File: src/rtl/counter_seq_b4.sv
// Command sequencer for the 4-bit mode counter: queues mode/load/length
// commands, issues them back-to-back, and tallies counter ripple-carry.
//
// Ports:
//   sq_clk, sq_reset        clock, synchronous active-low reset
//   sq_cmd_valid/_ready     command handshake into the FIFO
//   sq_cmd_mode/_data/_len  command payload (len = cycles - 1)
//   sq_abort                flush queue and stop issuing
//   sq_rco                  ripple-carry from the counter
//   sq_enable/_mode/_D      registered counter controls
//   sq_busy, sq_done        activity flag, per-command completion pulse
//   sq_rco_cnt              saturating tally of enabled rco cycles
module counter_seq_b4 #(
  parameter int DEPTH = 4,
  parameter int LEN_W = 4
) (
  input  logic             sq_clk,
  input  logic             sq_reset,
  input  logic             sq_cmd_valid,
  output logic             sq_cmd_ready,
  input  logic [1:0]       sq_cmd_mode,
  input  logic [3:0]       sq_cmd_data,
  input  logic [LEN_W-1:0] sq_cmd_len,
  input  logic             sq_abort,
  input  logic             sq_rco,
  output logic             sq_enable,
  output logic [1:0]       sq_mode,
  output logic [3:0]       sq_D,
  output logic             sq_busy,
  output logic             sq_done,
  output logic [7:0]       sq_rco_cnt
);

  localparam int AW = $clog2(DEPTH);
  localparam int CW = AW + 1;

  typedef enum logic {IDLE, RUN} state_t;

  typedef struct packed {
    logic [1:0]       mode;
    logic [3:0]       data;
    logic [LEN_W-1:0] len;
  } cmd_t;

  cmd_t             mem_q [DEPTH];
  logic [AW-1:0]    wr_q, rd_q;
  logic [CW-1:0]    cnt_q, cnt_d;
  state_t           state_q;
  logic [LEN_W-1:0] rem_q;
  logic             en_q, done_q, busy_q;
  logic [1:0]       mode_q;
  logic [3:0]       d_q;
  logic [7:0]       rco_q;

  logic push, pop, last, run_d, busy_d;
  cmd_t head;

  // Ready depends only on reset, abort and occupancy, never on valid.
  assign sq_cmd_ready = sq_reset & ~sq_abort & (cnt_q < CW'(DEPTH));
  assign push = sq_cmd_valid & sq_cmd_ready;
  assign last = (state_q == RUN) && (rem_q == '0);
  // Pop when idle, or on the final cycle of the running command so the
  // next one follows without an enable gap.
  assign pop  = (cnt_q != '0) && ((state_q == IDLE) || last);
  assign head = mem_q[rd_q];

  always_comb begin
    cnt_d = cnt_q;
    unique case ({push, pop})
      2'b10:   cnt_d = cnt_q + CW'(1);
      2'b01:   cnt_d = cnt_q - CW'(1);
      default: cnt_d = cnt_q;
    endcase
  end

  assign run_d  = pop | ((state_q == RUN) & ~last);
  assign busy_d = run_d | (cnt_d != '0);

  always_ff @(posedge sq_clk) begin
    if (push) begin
      mem_q[wr_q] <= '{mode: sq_cmd_mode,
                       data: sq_cmd_data,
                       len:  sq_cmd_len};
    end
  end

  always_ff @(posedge sq_clk) begin
    if (!sq_reset || sq_abort) begin
      wr_q    <= '0;
      rd_q    <= '0;
      cnt_q   <= '0;
      state_q <= IDLE;
      rem_q   <= '0;
      en_q    <= 1'b0;
      mode_q  <= 2'b00;
      d_q     <= 4'h0;
      done_q  <= 1'b0;
      busy_q  <= 1'b0;
    end else begin
      if (push) wr_q <= wr_q + AW'(1);
      if (pop)  rd_q <= rd_q + AW'(1);
      cnt_q  <= cnt_d;
      busy_q <= busy_d;
      done_q <= last;
      if (pop) begin
        state_q <= RUN;
        en_q    <= 1'b1;
        mode_q  <= head.mode;
        d_q     <= head.data;
        rem_q   <= head.len;
      end else if (last) begin
        state_q <= IDLE;
        en_q    <= 1'b0;
        mode_q  <= 2'b00;
        d_q     <= 4'h0;
      end else if (state_q == RUN) begin
        rem_q <= rem_q - LEN_W'(1);
      end
    end
  end

  // The tally survives abort; only reset clears it.
  always_ff @(posedge sq_clk) begin
    if (!sq_reset) begin
      rco_q <= 8'd0;
    end else if (sq_rco && en_q && rco_q != 8'hFF) begin
      rco_q <= rco_q + 8'd1;
    end
  end

  assign sq_enable  = en_q;
  assign sq_mode    = mode_q;
  assign sq_D       = d_q;
  assign sq_done    = done_q;
  assign sq_busy    = busy_q;
  assign sq_rco_cnt = rco_q;

endmodule

File: config.mk
export PLATFORM = asap7
export DESIGN_NAME = counter_seq_b4
export DESIGN_NICKNAME = d
export VERILOG_FILES = /design/src/rtl/counter_seq_b4.sv
export SDC_FILE = /design/constraint.sdc
export NUM_CORES = 1
export LEC_CHECK = 0
export ABC_AREA = 1
export BUFFER_PORTS_ARGS = -buffer_cell BUFx2_ASAP7_75t_R
export CORE_ASPECT_RATIO = 1.5
export CORE_MARGIN = 1.5
export CORE_UTILIZATION = 52
export CORNER = TC
export DETAILED_ROUTE_END_ITERATION = 7
export PLACE_DENSITY = 0.7
export SETUP_SLACK_MARGIN = 30.0
export SLEW_MARGIN = 0
export SYNTH_ARGS = -nofsm -noshare
export SYNTH_HDL_FRONTEND = slang
export SYNTH_SLANG_ARGS = --single-unit
File: constraint.sdc
# times in ps, capacitances in fF
create_clock -name sq_clk -period 337 [get_ports sq_clk]
set_input_delay 50.55 -clock sq_clk [delete_from_list [all_inputs] [get_ports sq_clk]]
set_output_delay 50.55 -clock sq_clk [all_outputs]
set_load 0.5 [all_outputs]
### Word level (Yosys, flattened, before mapping)

Memory sizes are Yosys's and may differ from the RTL's. A register that Yosys moved wholly into a read port is not among the register bits.
Index checks and enable logic that the tools add are counted.

* flip-flop bits (word level): 28
* output and inout bits: 18
* bits of input ports: 15
* RAM bits: 40
* memories: 1
* word-level logic and storage cells: 58

Memories
* mem_q: depth 4, width 10, read ports 1, clocked after Yosys merged registers in 1, write ports 1, line 45 `cmd_t mem_q [DEPTH];`

* magnitude comparators: 1
* bitwise operators: 9
* reductions and logical operators: 13
* equal/unequal tests: 4
* multiplexer cells: 14
* add/sub/neg operators: 6

Operator list (count)
* $mux W4: 5
* $add A8 B1 Y8 const B: 1
* $mux W2: 4
* $ne A8 B8 Y1 const B: 1
* $pmux W3 S2: 1
* $reduce_bool A3 Y1: 2
* $add A2 B1 Y2 const B: 2
* $and A1 B1 Y1: 4
* $logic_and A1 B1 Y1: 4
* $logic_not A4 Y1: 1
* $mux W1: 4
* $reduce_bool A2 Y1: 2
* $sub A4 B1 Y4 const B: 1
* $add A3 B1 Y3 const B: 1
* $lt A3 B3 Y1 const B: 1
* $not A1 Y1: 3
* $sub A3 B1 Y3 const B: 1
* $eq A2 B1 Y1 const B: 1
* $eq A2 B2 Y1 const B: 1
* $logic_or A1 B1 Y1: 2
* $ne A2 B2 Y1 const B: 1
* $or A1 B1 Y1: 2
* $reduce_and A2 Y1: 1
* $logic_not A1 Y1: 1

### Depth between registers and ports, before layout

* word-level depth: 8
* mapped depth: 9
* depth with buffers taken out: 9

### Least setup slack after synthesis

Ideal clock, no wire load.

* path type: register to register
* start point: reg rem_q[0]
* end point: reg cnt_q[1]
* library setup time: 21.5 ps
* path buffers: 0
* cell stages (with the launch flop): 9
* data required time: 315.5 ps
* slack: 43.9 ps
* period minus slack after synthesis: 293.1 ps
* arrival time: 271.6 ps
* cells stage by stage: DFFHQNx1 > NAND2x2 > NOR2x1 > OAI21x1 > NOR2x1 > FAx1 > INVx1 > OAI21x1 > AOI21x1

* word-level cells in the longest chain between the ends: 6
* elaborated cells on any way between the ends: 7
* classes of those cells: eq/ne: 2; mux: 1; reduce/logical: 4

RTL lines
* from (decl): line 49 `logic [LEN_W-1:0] rem_q;`
* from (signal assigned): line 110 `rem_q <= head.len;`
* from (signal assigned): line 117 `rem_q <= rem_q - LEN_W'(1);`
* $logic_not A4 Y1 *: line 61 `assign last = (state_q == RUN) && (rem_q == '0);`
* $logic_and A1 B1 Y1 *: line 61
* $logic_or A1 B1 Y1 *: line 64 `assign pop = (cnt_q != '0) && ((state_q == IDLE) || last);`
* $logic_and A1 B1 Y1 *: line 64
* $eq A2 B1 Y1 or $eq A2 B2 Y1 (tied branches): line 69 `unique case ({push, pop})`
* $pmux W3 S2 *: line 69
* to (signal assigned): line 102 `cnt_q <= cnt_d;`
* to (decl): line 47 `logic [CW-1:0] cnt_q, cnt_d;`

Mark *: on every way between the ends. The rest lies on a longest branch, timed or not.
A chain may end at the register's enable or synchronous reset.

### Worst setup path in the final report

Same ends and word-level chain as after synthesis.

==> summary.txt <==
Synth
  – Syn Area/Cell: 0.122 um2
  – Syn Inst Count: 414
  – Yosys warning count: 1
  – Library cells used by synthesis: 25
  – Yosys top cell by area: DFFHQNx1
  – Netlist Area Pre-Place: 50.3 um2
  – Post-synth top area share: roughly two fifths
  – Top-count cell post-synth: INVx1
  – #FFs+latches synth: 70
  – Synthesized net count: 430
  – Seq/Total Area, Yosys: between 40% and 50%
  – Most frequent cells after synthesis: INVx1, DFFHQNx1, AO21x1, OAI21x1, NAND2x1
  – Async set-reset flop share out of synthesis: 0%
  – Commonest register cell after synthesis: DFFHQNx1
  – Synth area leaders: DFFHQNx1, OAI21x1, AO21x1

Drt
  – Drt wl/cell: ~1.5 um
  – Remaining routing DRC violations: 0
  – M3 routed WL: between 400 and 500 um
  – Count of antenna-violating nets left after detailed routing: 0
  – Via count: ~3,200
  – DR vias/cell: 5.93
  – DR pass1 iterations: 3
  – Detailed Route WL: about 800 um
  – M2 wire length: 308 um
  – Routed M4 length: ~48 um
  – DRT iter0 DRCs: 67

Clock network
  – Post-cts hold buffer count: 0
  – Max clock buf depth: 2
  – Num CTS Buffers: 9
  – Post-CTS setup buffers: 0
  – Clock Tree Root: BUFx4
  – # resized after CTS: 0
  – Clock-pin transition on the worst setup and hold timing paths: around 23 ps
  – TritonCTS clock tree: built
  – Clock Sinks: 70
  – H-tree lvl count: 3
  – Clk Latency, worst-skew pair: between 60 and 70 ps

Floorplan
  – I/O Pins: 33
  – Die Y: between 15 and 20 um
  – Die X: around 11 um
  – Initial Util: between 50% and 60%
  – Row cnt: 44
  – Die area: 166 um2
  – Core area: approximately 95 um2

Timing
  – Crit share post-route: 86.6%
  – Clock period minus worst slack: ~290 ps
  – Worst Max-Slew Pin Slew: between 100 and 150 ps
  – Fmax: approximately 3.4 GHz
  – Hold Slack: 5.92 ps
  – RSZ-0062 raised after global routing: false
  – Endpoints failing hold: 0
  – Setup total negative slack: 0 ps
  – Final Skew: roughly 4.5 ps
  – Max_slew headroom: 59.9%
  – Final setup viols: 0
  – Max Slew Vio Count: 0

Pwr
  – Worst ir drop on vdd: between 2000 and 2500 uV
  – Net switching power: about 0.00014 W
  – Sw frac: about a quarter
  – Clock power share: a little under two fifths
  – Leakage Power: 51.5 nW
  – Seq pwr share: 48.4%
  – Pwr dens: roughly 10000 nW/um2
  – Total power: about 0.00057 W
  – Int Pwr: approximately 0.00043 W
  – Comb power frac: ~15%

Critical path
  – Max FO, Critical Path: 5
  – Critical path class: flop to flop
  – Max incr delay on CP: slightly below 70 ps
  – Worst setup SP type: flop
  – Critical path cell sequence: NAND2x2, NOR2x1, OAI21x1, NOR2x1, FAx1, INVx1, OAI21x1, AOI21x1
  – Delay-heaviest family, CP: simple AND/OR/NAND/NOR gates
  – CP endpoint kind: flop
  – Worst path slowest cell: DFFHQNx1
  – Arrival time at the worst endpoint: between 300 and 400 ps
  – Worst EP required: just under 400 ps
  – Bufs and invs on worst path: 1

Global route
  – Gr usage total: 6.25%
  – First-pass GRT wire length: about 1400 um
  – Pin count of the biggest net entering global routing: 24
  – Vias in the first global route: approximately 3,100
  – Gr ovfl total: 0

Finish
  – Area growth syn-to-layout: 12.9%
  – Final nets: around 470
  – N_diodes: 0
  – Fillers: 546
  – Share of post-route cells with drive strength above 1: 18.1%

Placed design
  – HPWL after DPL: roughly 600 um
  – PortBufs: 32
  – GPL Wtd Cong: approximately 0.52

Run status
  – Status: completed

Job
  – Max-cap viol count: 0

Hold path
  – Worst Hold Class: input pin to flop
cell families after synthesis:
group | count (synthesis) | share of synthesized area [%]
xor+xnor | 4 | 1.28
compound gates | 140 | 29.3
fa+ha+maj | 1 | 0.406
buf+inv | 106 | 10.8
simple gates | 93 | 17.7
flops | 70 | 40.6
state kept, by name, indices dropped and copies added (netlist names), named ones only:
name and flops:
sq_D 4, sq_done 1, mem_q 40, wr_q 2
cnt_q 3, sq_rco_cnt 8, rem_q 4, sq_busy 1
rd_q 2, sq_enable 1, sq_mode 2
through the flow:
stage	instance area, um2	utilization, %	cells	setup WS [ps]
floorplan	50.3	-	414	43.9
global route	56.8	59.8	542	35.7
detailed placement	54.5	57.4	526	34.3
global placement	54.5	57.4	526	39.9
finish	56.8	59.8	542	45.2
CTS	56.8	59.8	542	45.1
cell type report:
cell class              instances  area [um2]  area share (%)
flip-flops and latches         70        20.4            36.0
inverters                      89        3.98            7.01
multi-input cells             238        24.5            43.1
clock buffers                  16        2.23            3.93
repair buffers                 41        3.12            5.50
well taps                      88        2.57            4.52
power by group through the flow:
stage | clock, W | sequential [W] | combinational, W
floorplan | 0 | 0.000284 | 0.0000729
global placement | 0 | 0.000285 | 0.0000820
detailed placement | 0 | 0.000285 | 0.0000827
CTS | 0.000213 | 0.000274 | 0.0000832
global route | 0.000220 | 0.000275 | 0.0000876
finish | 0.000210 | 0.000274 | 0.0000826
per-layer routing:
metal | global-route usage (%) | vias up | part of all wire [%]
M7 | 0 | - | 0
M6 | 0 | 0 | 0
M5 | 2.14 | 0 | 3.3
M4 | 2.50 | 26 | 6.0
M3 | 12.9 | 100 | 52
M2 | 12.8 | 1721 | 39
M1 | - | 1367 | -
worst reg2reg max path, stage delays in order, from the launching register on:
cell      delay [ps]
DFFHQNx1          68
NAND2x2           32
NOR2x1            23
OAI21x1           20
NOR2x1            28
FAx1              63
INVx1             17
OAI21x1           14
AOI21x1           12
cell usage in the layout, fill, tap and decap left out, types with 8 or more instances in the layout:
| cell type | n |
|---|---|
| INVx1 | 84 |
| AOI21x1 | 24 |
| NAND2x1 | 50 |
| BUFx3 | 9 |
| AND3x1 | 8 |
| BUFx4 | 9 |
| AO21x1 | 55 |
| OAI21x1 | 52 |
| DFFHQNx1 | 70 |
| BUFx2 | 34 |
| NOR2x1 | 17 |
path summary, 6_finish.rpt:
check,startpoint,slack (ps),cells past startpoint,end
worst min-delay path,sq_reset,6,2,sq_rco_cnt[5]$_SDFFE_PN0P_
worst max-delay path,rem_q[0]$_SDFFE_PP0P_,45,8,cnt_q[1]$_SDFF_PP0_
worst min register to register,sq_D[1]$_SDFFE_PP0P_,67,2,sq_D[1]$_SDFFE_PP0P_
worst max register to register,rem_q[0]$_SDFFE_PP0P_,45,8,cnt_q[1]$_SDFF_PP0_
(Power assumes the default switching activity.)
